<file path="src/rtl/led_pattern_gen_pkg.sv">
`default_nettype none
// +----------------------------------------------------------------------+
// | Module      : led_pattern_gen_pkg                                    |
// | Description : Shared encodings and colour-scaling helpers for the    |
// |               LED pattern generator.                                 |
// | Revision    : 1.0                                                    |
// +----------------------------------------------------------------------+
package led_pattern_gen_pkg;

    localparam logic [1:0] MODE_STATIC  = 2'd0;
    localparam logic [1:0] MODE_RAINBOW = 2'd1;
    localparam logic [1:0] MODE_CHASE   = 2'd2;
    localparam logic [1:0] MODE_BREATHE = 2'd3;

    typedef enum logic [1:0] {
        ST_IDLE   = 2'd0,
        ST_CALC   = 2'd1,
        ST_COMMIT = 2'd2
    } state_t;

    localparam int G_HI     = 23;
    localparam int R_HI     = 15;
    localparam int B_HI     = 7;
    localparam int LED_BITS = 24;

    // (c * (s + 1)) >> 8 so that s = 255 passes the component through unchanged
    function automatic logic [7:0] scale8(input logic [7:0] c, input logic [7:0] s);
        logic [15:0] p;
        p = {8'd0, c} * ({8'd0, s} + 16'd1);
        return p[15:8];
    endfunction

    function automatic logic [23:0] scale_grb(input logic [23:0] grb, input logic [7:0] s);
        return {scale8(grb[G_HI -: 8], s),
                scale8(grb[R_HI -: 8], s),
                scale8(grb[B_HI -: 8], s)};
    endfunction

endpackage
`default_nettype wire

</file>
<file path="src/rtl/led_color_wheel.sv">
`default_nettype none
// +----------------------------------------------------------------------+
// | Module      : led_color_wheel                                        |
// | Description : Combinational 8-bit hue to GRB colour wheel.           |
// | Revision    : 1.0                                                    |
// +----------------------------------------------------------------------+
module led_color_wheel (
    input  logic [7:0]  hue_i,
    output logic [23:0] grb_o
);

    logic [7:0] w_h3;

    always_comb begin
        w_h3  = 8'd0;
        grb_o = 24'd0;
        if (hue_i < 8'd85) begin
            w_h3  = hue_i * 8'd3;
            grb_o = {w_h3, 8'd255 - w_h3, 8'd0};
        end else if (hue_i < 8'd170) begin
            w_h3  = (hue_i - 8'd85) * 8'd3;
            grb_o = {8'd255 - w_h3, 8'd0, w_h3};
        end else begin
            w_h3  = (hue_i - 8'd170) * 8'd3;
            grb_o = {8'd0, w_h3, 8'd255 - w_h3};
        end
    end

endmodule
`default_nettype wire

</file>
<file path="src/rtl/led_pattern_gen.sv">
`default_nettype none
// +----------------------------------------------------------------------+
// | Module      : led_pattern_gen                                        |
// | Description : Frame-based LED animation generator producing a packed |
// |               GRB vector, committed atomically once per frame.       |
// | Revision    : 1.0                                                    |
// +----------------------------------------------------------------------+
module led_pattern_gen
    import led_pattern_gen_pkg::*;
#(
    parameter int LED_CNT      = 1,
    parameter int FRAME_DIV    = 500000,
    parameter int HUE_STEP     = 2,
    parameter int HUE_SPREAD   = 16,
    parameter int BREATHE_STEP = 4
) (
    input  logic                          clk,
    input  logic                          reset,
    input  logic                          enable_i,
    input  logic [1:0]                    mode_i,
    input  logic [23:0]                   color_i,
    input  logic [7:0]                    brightness_i,
    output logic [LED_BITS*LED_CNT-1:0]   data_o,
    output logic                          frame_o,
    output logic                          busy_o
);

    localparam int IDX_W  = (LED_CNT > 1) ? $clog2(LED_CNT) : 1;
    localparam int CNT_W  = (FRAME_DIV > 1) ? $clog2(FRAME_DIV) : 1;
    localparam int DATA_W = LED_BITS * LED_CNT;

    state_t               state_q;
    logic [CNT_W-1:0]     div_q;
    logic                 w_tick;
    logic [IDX_W-1:0]     idx_q;
    logic [IDX_W-1:0]     pos_q, pos_d;
    logic [7:0]           hue_q, hue_d;
    logic [7:0]           level_q, level_d;
    logic                 dir_down_q, dir_down_d;
    logic [8:0]           w_level_sum;
    logic [1:0]           mode_q;
    logic [23:0]          color_q;
    logic [7:0]           bright_q;
    logic [DATA_W-1:0]    shadow_q;
    logic [DATA_W-1:0]    data_q, frame_d;
    logic                 frame_q, busy_q;
    logic [7:0]           w_wheel_hue;
    logic [23:0]          w_wheel_grb, w_led_grb;

    assign data_o  = data_q;
    assign frame_o = frame_q;
    assign busy_o  = busy_q;

    always_ff @(posedge clk) begin
        if (reset) begin
            div_q <= '0;
        end else if (enable_i) begin
            div_q <= (div_q == CNT_W'(FRAME_DIV - 1)) ? '0 : div_q + CNT_W'(1);
        end
    end

    assign w_tick = enable_i && (div_q == CNT_W'(FRAME_DIV - 1));

    assign w_wheel_hue = hue_q + 8'(32'(idx_q) * HUE_SPREAD);

    led_color_wheel u_wheel (
        .hue_i (w_wheel_hue),
        .grb_o (w_wheel_grb)
    );

    always_comb begin
        w_led_grb = 24'd0;
        case (mode_q)
            MODE_STATIC:  w_led_grb = scale_grb(color_q, bright_q);
            MODE_RAINBOW: w_led_grb = scale_grb(w_wheel_grb, bright_q);
            MODE_CHASE:   w_led_grb = (idx_q == pos_q) ? scale_grb(color_q, bright_q) : 24'd0;
            default:      w_led_grb = scale_grb(color_q, level_q);
        endcase
    end

    // Animation state for the next frame; only latched at COMMIT
    always_comb begin
        hue_d       = hue_q + 8'(HUE_STEP);
        pos_d       = (pos_q == IDX_W'(LED_CNT - 1)) ? '0 : pos_q + IDX_W'(1);
        level_d     = level_q;
        dir_down_d  = dir_down_q;
        w_level_sum = {1'b0, level_q} + 9'(BREATHE_STEP);
        if (!dir_down_q) begin
            if (w_level_sum >= 9'd255) begin
                level_d    = 8'd255;
                dir_down_d = 1'b1;
            end else begin
                level_d = w_level_sum[7:0];
            end
        end else begin
            if ({1'b0, level_q} <= 9'(BREATHE_STEP)) begin
                level_d    = 8'd0;
                dir_down_d = 1'b0;
            end else begin
                level_d = level_q - 8'(BREATHE_STEP);
            end
        end
    end

    // The LED computed in the final CALC cycle bypasses the shadow into the frame
    for (genvar k = 0; k < LED_CNT; k++) begin : g_pack
        assign frame_d[LED_BITS*k +: LED_BITS] =
            (idx_q == IDX_W'(k)) ? w_led_grb : shadow_q[LED_BITS*k +: LED_BITS];
    end

    always_ff @(posedge clk) begin
        if (state_q == ST_CALC) begin
            for (int k = 0; k < LED_CNT; k++) begin
                if (idx_q == IDX_W'(k)) begin
                    shadow_q[LED_BITS*k +: LED_BITS] <= w_led_grb;
                end
            end
        end
    end

    always_ff @(posedge clk) begin
        if (reset) begin
            state_q    <= ST_IDLE;
            idx_q      <= '0;
            pos_q      <= '0;
            hue_q      <= 8'd0;
            level_q    <= 8'd0;
            dir_down_q <= 1'b0;
            mode_q     <= MODE_STATIC;
            color_q    <= 24'd0;
            bright_q   <= 8'd0;
            data_q     <= '0;
            frame_q    <= 1'b0;
            busy_q     <= 1'b0;
        end else begin
            frame_q <= 1'b0;
            case (state_q)
                ST_IDLE: begin
                    if (w_tick) begin
                        mode_q   <= mode_i;
                        color_q  <= color_i;
                        bright_q <= brightness_i;
                        idx_q    <= '0;
                        busy_q   <= 1'b1;
                        state_q  <= ST_CALC;
                    end
                end
                ST_CALC: begin
                    if (idx_q == IDX_W'(LED_CNT - 1)) begin
                        data_q  <= frame_d;
                        frame_q <= 1'b1;
                        state_q <= ST_COMMIT;
                    end else begin
                        idx_q <= idx_q + IDX_W'(1);
                    end
                end
                ST_COMMIT: begin
                    hue_q      <= hue_d;
                    pos_q      <= pos_d;
                    level_q    <= level_d;
                    dir_down_q <= dir_down_d;
                    busy_q     <= 1'b0;
                    state_q    <= ST_IDLE;
                end
                default: begin
                    busy_q  <= 1'b0;
                    state_q <= ST_IDLE;
                end
            endcase
        end
    end

endmodule
`default_nettype wire
</file>
<file path="config.mk">
export PLATFORM = ihp-sg13g2
export DESIGN_NAME = led_pattern_gen
export DESIGN_NICKNAME = d
export VERILOG_FILES = /design/src/rtl/led_pattern_gen_pkg.sv /design/src/rtl/led_color_wheel.sv /design/src/rtl/led_pattern_gen.sv
export SDC_FILE = /design/constraint.sdc
export NUM_CORES = 1
export LEC_CHECK = 0
export ABC_AREA = 1
export BUFFER_PORTS_ARGS = -buffer_cell sg13g2_buf_2
export CORE_ASPECT_RATIO = 1.25
export CORE_MARGIN = 25
export CORE_UTILIZATION = 42
export DETAILED_ROUTE_END_ITERATION = 7
export PLACE_DENSITY_LB_ADDON = 0.05
export SYNTH_ARGS = -nofsm -noshare
export SYNTH_HDL_FRONTEND = slang
export SYNTH_SLANG_ARGS = --single-unit
</file>
<file path="constraint.sdc">
create_clock -name clk -period 4.15 [get_ports clk]
set_input_delay 0.83 -clock clk [delete_from_list [all_inputs] [get_ports clk]]
set_output_delay 0.83 -clock clk [all_outputs]
set_load 0.005 [all_outputs]
</file>
### Yosys cells after proc, flatten, opt, wreduce, memory -nomap -nowiden

Cells that the tools add are included.
Widths: inputs -> output; s select.

| word-level totals | value |
|---|---|
| register bits after elaboration | 124 |
| word-level logic and storage cells | 86 |
| bits of input ports | 37 |

| cells by class | value |
|---|---|
| bitwise operators | 2 |
| reductions and logical operators | 10 |
| multiply operators | 12 |
| add/subtract/negate cells | 14 |
| $lt $le $gt $ge | 4 |
| equal/unequal tests | 8 |
| multiplexer cells | 22 |

Operators with widths:

| kind | count |
|---|---|
| $mul 8x16->16 | 7 |
| $mux 24 | 4 |
| $pmux 24 s3 | 1 |
| $mul 8x9->16 | 2 |
| $mul 8x2->8 const B | 3 |
| $mux 8 | 3 |
| $sub 8x8->8 const A | 3 |
| $add 19x1->19 const B | 1 |
| $eq 19x19->1 const B | 1 |
| $mux 19 | 1 |
| $add 8x1->9 const B | 2 |
| $reduce_and 2->1 | 5 |
| $add 8x3->9 const B | 1 |
| $ge 9x8->1 const B | 1 |
| $add 8x2->8 const B | 1 |
| $add 8x5->8 | 1 |
| $le 8x3->1 const B | 1 |
| $lt 8x7->1 const B | 1 |
| $lt 8x8->1 const B | 1 |
| $mux 1 | 8 |
| $sub 8x3->8 const B | 1 |
| $sub 8x7->8 const B | 1 |
| $sub 8x8->8 const B | 1 |
| $eq 2x1->1 const B | 2 |
| 12 further kinds | 19 |

### Depth between registers and ports, before layout

Gate-level depths: netlist of the first run.

| depth | value |
|---|---|
| depth after elaboration | 9 |
| mapped depth | 42 |
| depth with buffers taken out | 39 |

### Modules after synthesis

From an unflattened synthesis of the first run, not the netlist that was laid out.

| unflattened totals | value |
|---|---|
| cells, all modules | 4,483 |
| area, all modules | 44,597.8 um^2 |

Modules (own cells, without submodules):

| module | instances | area each (um^2) | cells each |
|---|---|---|---|
| led_pattern_gen | 1 | 43,164.4 | 4,320 |
| led_color_wheel | 1 | 1,433.3 | 163 |

### Worst setup path before layout of the first run

Ideal clock, no wire load.

| timing | value |
|---|---|
| kind | flip-flop to flip-flop |
| start | register hue_q[4] |
| end | register data_q[22] (netlist: data_o[22]) |
| setup time | 122 ps |
| clock period less this slack | 2,890 ps |
| path buffers | 4 |
| cell stages (with the launch flop) | 29 |
| arrival time | 2,768 ps |
| path slack | 1,260 ps |
| cells stage by stage | dfrbpq_1 -> buf_16 -> xor2_1 -> nand3_1 -> nand3_1 -> nand3_1 -> buf_4 -> nand2_2 -> nand2_2 -> buf_8 -> nor2_2 -> xor2_1 -> xor2_1 -> xnor2_1 -> xnor2_1 -> xnor2_1 -> xnor2_1 -> xor2_1 -> xnor2_1 -> or2_1 -> buf_8 -> nand2_2 -> nand2_2 -> nand2_2 -> nand2_2 -> nand3_1 -> nand3_1 -> nand3_1 -> a21oi_2 |

| between the ends | value |
|---|---|
| longest elaborated chain between the ends | 9 |

Ends and longest elaborated chain:

| what | line | text |
|---|---|---|
| start: declaration | led_pattern_gen.sv:37 | `logic [7:0] hue_q, hue_d;` |
| start signal: assignment | led_pattern_gen.sv:158 | `hue_q <= hue_d;` |
| $add 8x5->8 (*) | led_pattern_gen.sv:64 | `assign w_wheel_hue = hue_q + 8'(32'(idx_q) * HUE_SPREAD);` |
| $sub 8x7->8 | led_color_wheel.sv:21 | `w_h3 = (hue_i - 8'd85) * 8'd3;` |
| $mul 8x2->8 | led_color_wheel.sv:21 |  |
| $sub 8x8->8 | led_color_wheel.sv:22 | `grb_o = {8'd255 - w_h3, 8'd0, w_h3};` |
| $mux 24 | led_color_wheel.sv:20 | `end else if (hue_i < 8'd170) begin` |
| $mux 24 (*) | led_color_wheel.sv:17 | `if (hue_i < 8'd85) begin` |
| $mul 8x16->16 (*) | led_pattern_gen_pkg.sv:29 | `p = {8'd0, c} * ({8'd0, s} + 16'd1);` |
| $pmux 24 s3 (*) | led_pattern_gen.sv:73 | `case (mode_q)` |
| $mux 24 (*) | n/a |  |
| end signal: assignment | led_pattern_gen.sv:150 | `data_q <= frame_d;` |
| end: declaration | led_pattern_gen.sv:45 | `logic [DATA_W-1:0] data_q, frame_d;` |

Mark *: on every way between the ends. The rest lies on a longest branch, timed or not.
A chain may end at the register's enable or synchronous reset.

### Worst setup path in the final report of the first run

| timing | value |
|---|---|
| start | register hue_q[2] |
| end | register data_q[7] (netlist: data_o[7]) |

| between the ends | value |
|---|---|
| longest elaborated chain between the ends | 9 |

Ends and longest elaborated chain:

| what | line | text |
|---|---|---|
| $add 8x5->8 (*) | led_pattern_gen.sv:64 |  |
| $sub 8x8->8 | led_color_wheel.sv:24 | `w_h3 = (hue_i - 8'd170) * 8'd3;` |
| $mul 8x2->8 | led_color_wheel.sv:24 |  |
| $sub 8x8->8 | led_color_wheel.sv:25 | `grb_o = {8'd0, w_h3, 8'd255 - w_h3};` |
| $mux 24 | led_color_wheel.sv:20 |  |
| $mux 24 (*) | led_color_wheel.sv:17 |  |
| $mul 8x16->16 (*) | led_pattern_gen_pkg.sv:29 |  |
| $pmux 24 s3 (*) | led_pattern_gen.sv:73 |  |
| $mux 24 (*) | n/a |  |

Marked as above.

==> results of run 1 <==
==> registers in the layout, indices dropped and copies added, names as in the netlist <==
name        count
data_o         24
frame_o         1
hue_q           7
color_q        24
mode_q          2
div_q          19
state_q         2
busy_o          1
dir_down_q      1
bright_q        8
level_q         7
==> critical path: cells and delay by family, from the launching register on <==
family / cells / cell delay (ps)
buffers and inverters: 2 / 440
XOR/XNOR: 7 / 1030
AND/OR/NAND/NOR: 15 / 1600
flip-flops: 1 / 240
AO/OA/AOI/OAI: 2 / 180
==> cell usage after synthesis (4+ instances only) <==
library cell     number  share of area (%)
sg13g2_nor3_2         4               0.15
sg13g2_buf_8         41                2.3
sg13g2_nand2_1      835                 14
sg13g2_buf_2         31               0.66
sg13g2_nand2b_2       9               0.31
sg13g2_a21o_1        39                1.2
sg13g2_nand2_2       95                2.4
sg13g2_a21oi_2        4               0.14
sg13g2_o21ai_1      217                4.6
sg13g2_nor2_1       532                9.1
sg13g2_nand3_1      245                5.2
sg13g2_nand4_1       20               0.51
sg13g2_nor2b_1      119                2.5
sg13g2_a221oi_1      20               0.68
sg13g2_and2_1        49                1.0
sg13g2_inv_1        418                5.4
sg13g2_nor2_2        43                1.1
sg13g2_or2_1         21               0.45
sg13g2_inv_2         20               0.34
sg13g2_nand2b_1     139                3.0
sg13g2_inv_4         13               0.33
sg13g2_buf_1         76                1.3
sg13g2_xnor2_1      333                 11
sg13g2_xor2_1       241                8.2
sg13g2_nor3_1        58                1.2
sg13g2_a22oi_1       56                1.4
sg13g2_buf_16        16                1.7
sg13g2_a21oi_1      277                5.9
sg13g2_dfrbpq_1      96                 11
sg13g2_buf_4         28               0.96
sg13g2_nand3b_1      27               0.81
==> per-layer routing <==
| layer | share of wire, % | GRT usage [%] | routed length [um] | vias to the layer above |
|---|---|---|---|---|
| Metal5 | 0 | 0 | 0 | - |
| Metal4 | 2.7 | 0.0528 | 2620 | 0 |
| Metal3 | 43 | 14.7 | 41000 | 336 |
| Metal2 | 55 | 23.0 | 52300 | 10650 |
| Metal1 | - | - | - | 13220 |
==> logic make-up after synthesis <==
kind of cell    Yosys count  synth area share, %
other cells               1               0.0171
buf+inv                 647                 13.1
xor+xnor                574                 19.6
flops                    96                 11.1
simple gates           2200                 42.2
compound gates          613                 14.0
==> worst max-delay path by stage <==
stage                            end  slack (ps)
after floorplan           data_o[22]        1260
after global placement    data_o[20]         580
after detailed placement  data_o[20]         540
after CTS                 data_o[20]         510
after global routing      data_o[23]          70
final                      data_o[7]         540
==> where the power goes <==
part	internal, uW	switching [uW]
clock network	592	330
logic	12.5	28.0
registers	1250	0.951
total	1860	359
==> area by class of cell <==
cell class,count,area [um2],share of cell area [%]
sequential,96,4700,11.0
clock buffer,17,771,1.80
tie,96,697,1.63
timing repair buffer,232,1820,4.25
inverter,454,2630,6.14
multi-input combinational,3387,32200,75.2
==> through the flow <==
step | instances | setup WS (ps)
global route | 4282 | 73.3
floorplan | 4226 | 1260
CTS | 4282 | 514
finish | 4282 | 541
global placement | 4265 | 577
detailed placement | 4265 | 537
==> metrics, run 1 <==
maximum clock skew at final layout=36.0 ps; synthesized area divided by synthesized cell count=10.3 um2; count of maximum capacitance violations=0; number of placed I/O pins=63; Total Wirelength=95.9 mm; number of buffers on the longest clock path=2; most used cells in the layout excluding fill and tap cells=sg13g2_nand2_1, sg13g2_nor2_1, sg13g2_inv_1; Worst R2R Path Depth=26; beginning of the worst register-to-register path=hue_q[2]; worst hold slack across all endpoints=310 ps; DP Area=0.0421 mm2; Die Span Y=406 um; Yosys warning total=1; Slowest Stage Delay on Critical Path=310 ps; number of vias per cell after detailed routing=5.65; most frequent cell on the critical path=sg13g2_nand2_1; Tightest Pin Transition=482 ps; initial antenna violation count=0; worst max-slew margin expressed relative to the limit=80.8%; library cell contributing the largest single delay on the critical path=sg13g2_nand3_1; launch point of the critical path=hue_q[2]; finished layout cell area=0.0428 mm2; Hold Path Sink=div_q[12]; H-tree levels=4; buffer count from post-CTS setup fixing=0; count of hold-fix buffers inserted at cts=0; timing-limited maximum frequency=277 MHz; maximum number of pins on one net before global-route repair=17; endpoint arrival time on the critical path=3710 ps; FP Rows=93; starting density of the core=42.6%; number of I/O port buffers=62; total of endpoints with negative setup slack in the final report=0; flops & latches, synth=96; global-route wire length before repair=149 mm; count of pins over their slew limit=0; via count of the first global-routing pass=23.4k; post_cts resized=0; GRT Residual Overflow=0; endpoint of the lowest-slack register-to-register path=data_o[7]; router iterations before antenna repair=5; element type at the critical path end=flop; reg-to-reg setup timing slack=540 ps; unrepaired setup endpoints after global routing=no; clock edge transition at the registers on the reported setup and hold paths=30 ps; critical path class=reg2reg; Final Wtd Congestion=0.476; maximum vdd ir drop=0.00233 V; P_leak=3.61 uW; TritonCTS clock tree=built; routed length per placed instance=22.4 um; period utilization=87.0%; global-route usage over all layers=9.24%; Antenna Nets Post-Route=0; Residual DRC=0; CP Launch Type=flop; beginning of the worst hold path=div_q[12]; total of fill cells in the finished design=6,846; DR iter-0 viols=1,043; count of distinct cell types in the synthesized netlist=38; result of the run=complete, but fails checks; die area=0.136 mm2; clock buffer count from CTS=17; total count of hold-check failures in the final report=0; Post-Route Setup TNS=0 ps; Net count, final=4,321; Cell Pwr Density=51.8 mW/mm2; violated checks=max-fanout violations; leading cell type in the layout, fill and taps excluded=sg13g2_nand2_1; TritonCTS Sinks=96; Taps Inserted=0; sum of internal, switching and leakage power=2220 uW; ys flop type=sg13g2_dfrbpq_1; Clock Tree Root=sg13g2_buf_16; total inserted antenna cells=0; floorplan die width=335 um; min Tclk post-route=3610 ps; Worst Hold Class=reg2reg; Seq/Total Area, Yosys=11.1%; Layout area overhead=0.785%; hold-critical path depth=2; post-synthesis instance area=0.0425 mm2; Post-DP HPWL=81.9 mm; worst-path maximum fanout=8; WP data required=4250 ps; via total after detailed routing=24.2k; insertion delay of the later-clocked pin in the worst-skew pair=260 ps; fraction of layout cells with a size suffix above 1=6.59%; number of cells produced by synthesis=4,131; core area=0.0997 mm2; max-fanout violation count=1; final core utilization=43.0%
Note: power is estimated with default switching activity, not from simulation.
==> run 2: changes to the inputs <==
--- a/config.mk
+++ b/config.mk
@@ -5,13 +5,12 @@
 export SDC_FILE = /design/constraint.sdc
 export NUM_CORES = 1
 export LEC_CHECK = 0
-export ABC_AREA = 1
 export BUFFER_PORTS_ARGS = -buffer_cell sg13g2_buf_2
-export CORE_ASPECT_RATIO = 1.25
+export CORE_ASPECT_RATIO = 1.75
 export CORE_MARGIN = 25
 export CORE_UTILIZATION = 42
 export DETAILED_ROUTE_END_ITERATION = 7
-export PLACE_DENSITY_LB_ADDON = 0.05
+export PLACE_DENSITY = 0.68
 export SYNTH_ARGS = -nofsm -noshare
 export SYNTH_HDL_FRONTEND = slang
 export SYNTH_SLANG_ARGS = --single-unit
==> metrics, run 2 <==
FP Rows=131 (+41%); Worst Hold Class=reg2reg; flops & latches, synth=96 (unchanged); GRT Residual Overflow=0 (unchanged); period utilization=97.6% (+11 points); die area=0.183 mm2 (+35%); timing-limited maximum frequency=247 MHz (-11%); clock edge transition at the registers on the reported setup and hold paths=30 ps (about the same); starting density of the core=42.3% (-0.30 points); most used cells in the layout excluding fill and tap cells=sg13g2_nand2_1, sg13g2_buf_1, sg13g2_o21ai_1; element type at the critical path end=flop; list of most frequent post-synthesis cells=sg13g2_nand2_1, sg13g2_o21ai_1, sg13g2_nor2_1, sg13g2_buf_1, sg13g2_a21oi_1; via count of the first global-routing pass=36.5k (+56%); number of cells produced by synthesis=5,685 (+38%); final worst-path setup slack=99.3 ps (-442 ps); Final Wtd Congestion=0.650 (+37%); Post-DP HPWL=170 mm (+110%); Residual DRC=0 (unchanged); ys flop type=sg13g2_dfrbpq_1; min Tclk post-route=4050 ps (+442 ps); unrepaired setup endpoints after global routing=yes; Tightest Pin Transition=695 ps (+212 ps); count of maximum capacitance violations=0 (unchanged); Setup WS pre-CTS=-90.4 ps (-627 ps); Net count, final=5,969 (+38%); Seq/Total Area, Yosys=7.90% (-3.2 points); global-route wire length before repair=283 mm (+90%); total of endpoints with negative setup slack in the final report=0 (unchanged); synth top area cells=sg13g2_xnor2_1, sg13g2_o21ai_1, sg13g2_nand2_1; top-count cell post-synth=sg13g2_nand2_1; synthesized area divided by synthesized cell count=10.5 um2 (+1.8%); maximum clock skew at final layout=29.0 ps (-6.98 ps); maximum vdd ir drop=0.00929 V (+300%); floorplan die width=335 um (about the same); cell accounting for the most synthesized area=sg13g2_xnor2_1; number of buffers on the longest clock path=2 (unchanged); WP data required=4290 ps (+40 ps); routed length per placed instance=33.8 um (+51%); leading cell type in the layout, fill and taps excluded=sg13g2_nand2_1; count of distinct cell types in the synthesized netlist=39 (+2.6%); CP Launch Type=flop; P_leak=5.11 uW (+41%); Cell Pwr Density=37.0 mW/mm2 (-29%); global-route usage over all layers=13.7% (+4.4 points); insertion delay of the later-clocked pin in the worst-skew pair=260 ps (about the same); number of placed I/O pins=63 (unchanged); core area=0.141 mm2 (+41%); number of vias per cell after detailed routing=7.39 (+31%); violated checks=max-fanout violations; result of the run=complete, but fails checks; Clock Tree Root=sg13g2_buf_16; Die Span Y=548 um (+35%); worst-path maximum fanout=8 (unchanged); max-fanout violation count=1 (unchanged); DR iter-0 viols=5,752 (+450%); final core utilization=43.5% (+0.58 points); share of Yosys cell area claimed by the top area cell type=10.4% (-3.9 points); Layout area overhead=2.86%; endpoint arrival time on the critical path=4190 ps (+480 ps); initial antenna violation count=0 (unchanged); Yosys warning total=1 (unchanged); count of pins over their slew limit=0 (unchanged); Antenna Nets Post-Route=0 (unchanged); via total after detailed routing=43.8k (+81%); router iterations before antenna repair=6 (+1); maximum number of pins on one net before global-route repair=17 (unchanged); total count of hold-check failures in the final report=0 (unchanged); finished layout cell area=0.0613 mm2 (+43%); critical path class=reg2reg; TritonCTS Sinks=96 (unchanged); Taps Inserted=0 (unchanged); fraction of layout cells with a size suffix above 1=5.62% (-0.97 points); post-synthesis instance area=0.0596 mm2 (+40%); Total Wirelength=200 mm (+110%); number of I/O port buffers=62 (unchanged); TritonCTS clock tree=built; Post-Route Setup TNS=0 ps (unchanged); DP Area=0.0591 mm2 (+40%); H-tree levels=4 (unchanged); worst max-slew margin expressed relative to the limit=72.3% (-8.5 points); clock buffer count from CTS=17 (unchanged)
run 2: cell count changes after synthesis, moves of 91 or more:
cell | before | now
sg13g2_buf_1 | 76 | 480
sg13g2_o21ai_1 | 217 | 610
sg13g2_inv_1 | 418 | 138
sg13g2_a21oi_1 | 277 | 469
sg13g2_a221oi_1 | 20 | 166
sg13g2_buf_2 | 31 | 176
sg13g2_a22oi_1 | 56 | 197
sg13g2_a21o_1 | 39 | 172
sg13g2_nand2_1 | 835 | 727
sg13g2_xnor2_1 | 333 | 426
sg13g2_nand2_2 | 95 | 4
run 2: cells by family after synthesis:
logic type | count (synthesis) | synth area share (%)
and+or+nand+nor | 2391 | 34.3
buffers and inverters | 929 | 13.7
xor gates and xnor gates | 577 | 14.1
muxes | 71 | 2.20
other | 1 | 0.0122
AOI/OAI and AO/OA | 1620 | 27.9
DFF | 96 | 7.90
run 2: worst paths after layout:
path / start / cells after the start / slack (ps) / end
min reg2reg: data_o[20] / 2 / 290 / data_o[20]
max reg2reg: bright_q[3] / 21 / 100 / data_o[7]
min: data_o[20] / 2 / 290 / data_o[20]
max: bright_q[3] / 21 / 100 / data_o[7]
run 2: metal layers:
layer / track usage, % / vias up / wire length [um]
Metal5: 0 / - / 892
Metal4: 8.05 / 217 / 52400
Metal3: 14.2 / 4222 / 59800
Metal2: 35.4 / 19558 / 87300
Metal1: - / 19833 / -
run 2: power by group:
part	switching, uW	internal, uW
clock	332	593
combinational	54.8	24.7
sequential	1.58	1260
run 2: repair_timing:
action | 4_1_cts | 5_1_grt
setup endpoints to repair | 0 | 23
setup buffers | 0 | 118
gates resized for setup | 0 | 104
hold buffers | 0 | 0
run 2: stage by stage:
stage | hold WS (ps) | total power (uW) | cells
after detailed placement | 289 | 1350 | 5795
after CTS | 299 | 2280 | 5812
after floorplan | 274 | 1320 | 5780
after global placement | 286 | 1340 | 5795
final | 295 | 2270 | 5932
after global routing | 319 | 2330 | 5930
run 2: cell type report:
| cell class | count | area (um2) |
|---|---|---|
| fill | 9376 | 79400 |
| multi-input combinational | 4659 | 47000 |
| timing repair buffer | 918 | 7300 |
| sequential | 96 | 4700 |
| inverter | 144 | 798 |
| clock buffer | 17 | 771 |
| tie | 96 | 697 |
| antenna | 2 | 10.9 |
run 2: critical path, stage by stage, from the launching register on:
cell and delay, ps:
sg13g2_dfrbpq_1 250, sg13g2_and4_1 320, sg13g2_a21oi_2 110, sg13g2_nor2_1 170
sg13g2_buf_1 310, sg13g2_buf_1 280, sg13g2_nor2_1 140, sg13g2_xnor2_1 120
sg13g2_xnor2_1 210, sg13g2_xnor2_1 150, sg13g2_xnor2_1 170, sg13g2_xnor2_1 180
sg13g2_xnor2_1 250, sg13g2_inv_1 70, sg13g2_a21o_1 160, sg13g2_a22oi_1 100
sg13g2_o21ai_1 150, sg13g2_or2_2 210, sg13g2_a221oi_1 240, sg13g2_o21ai_1 110
sg13g2_a221oi_1 140, sg13g2_a21oi_1 90
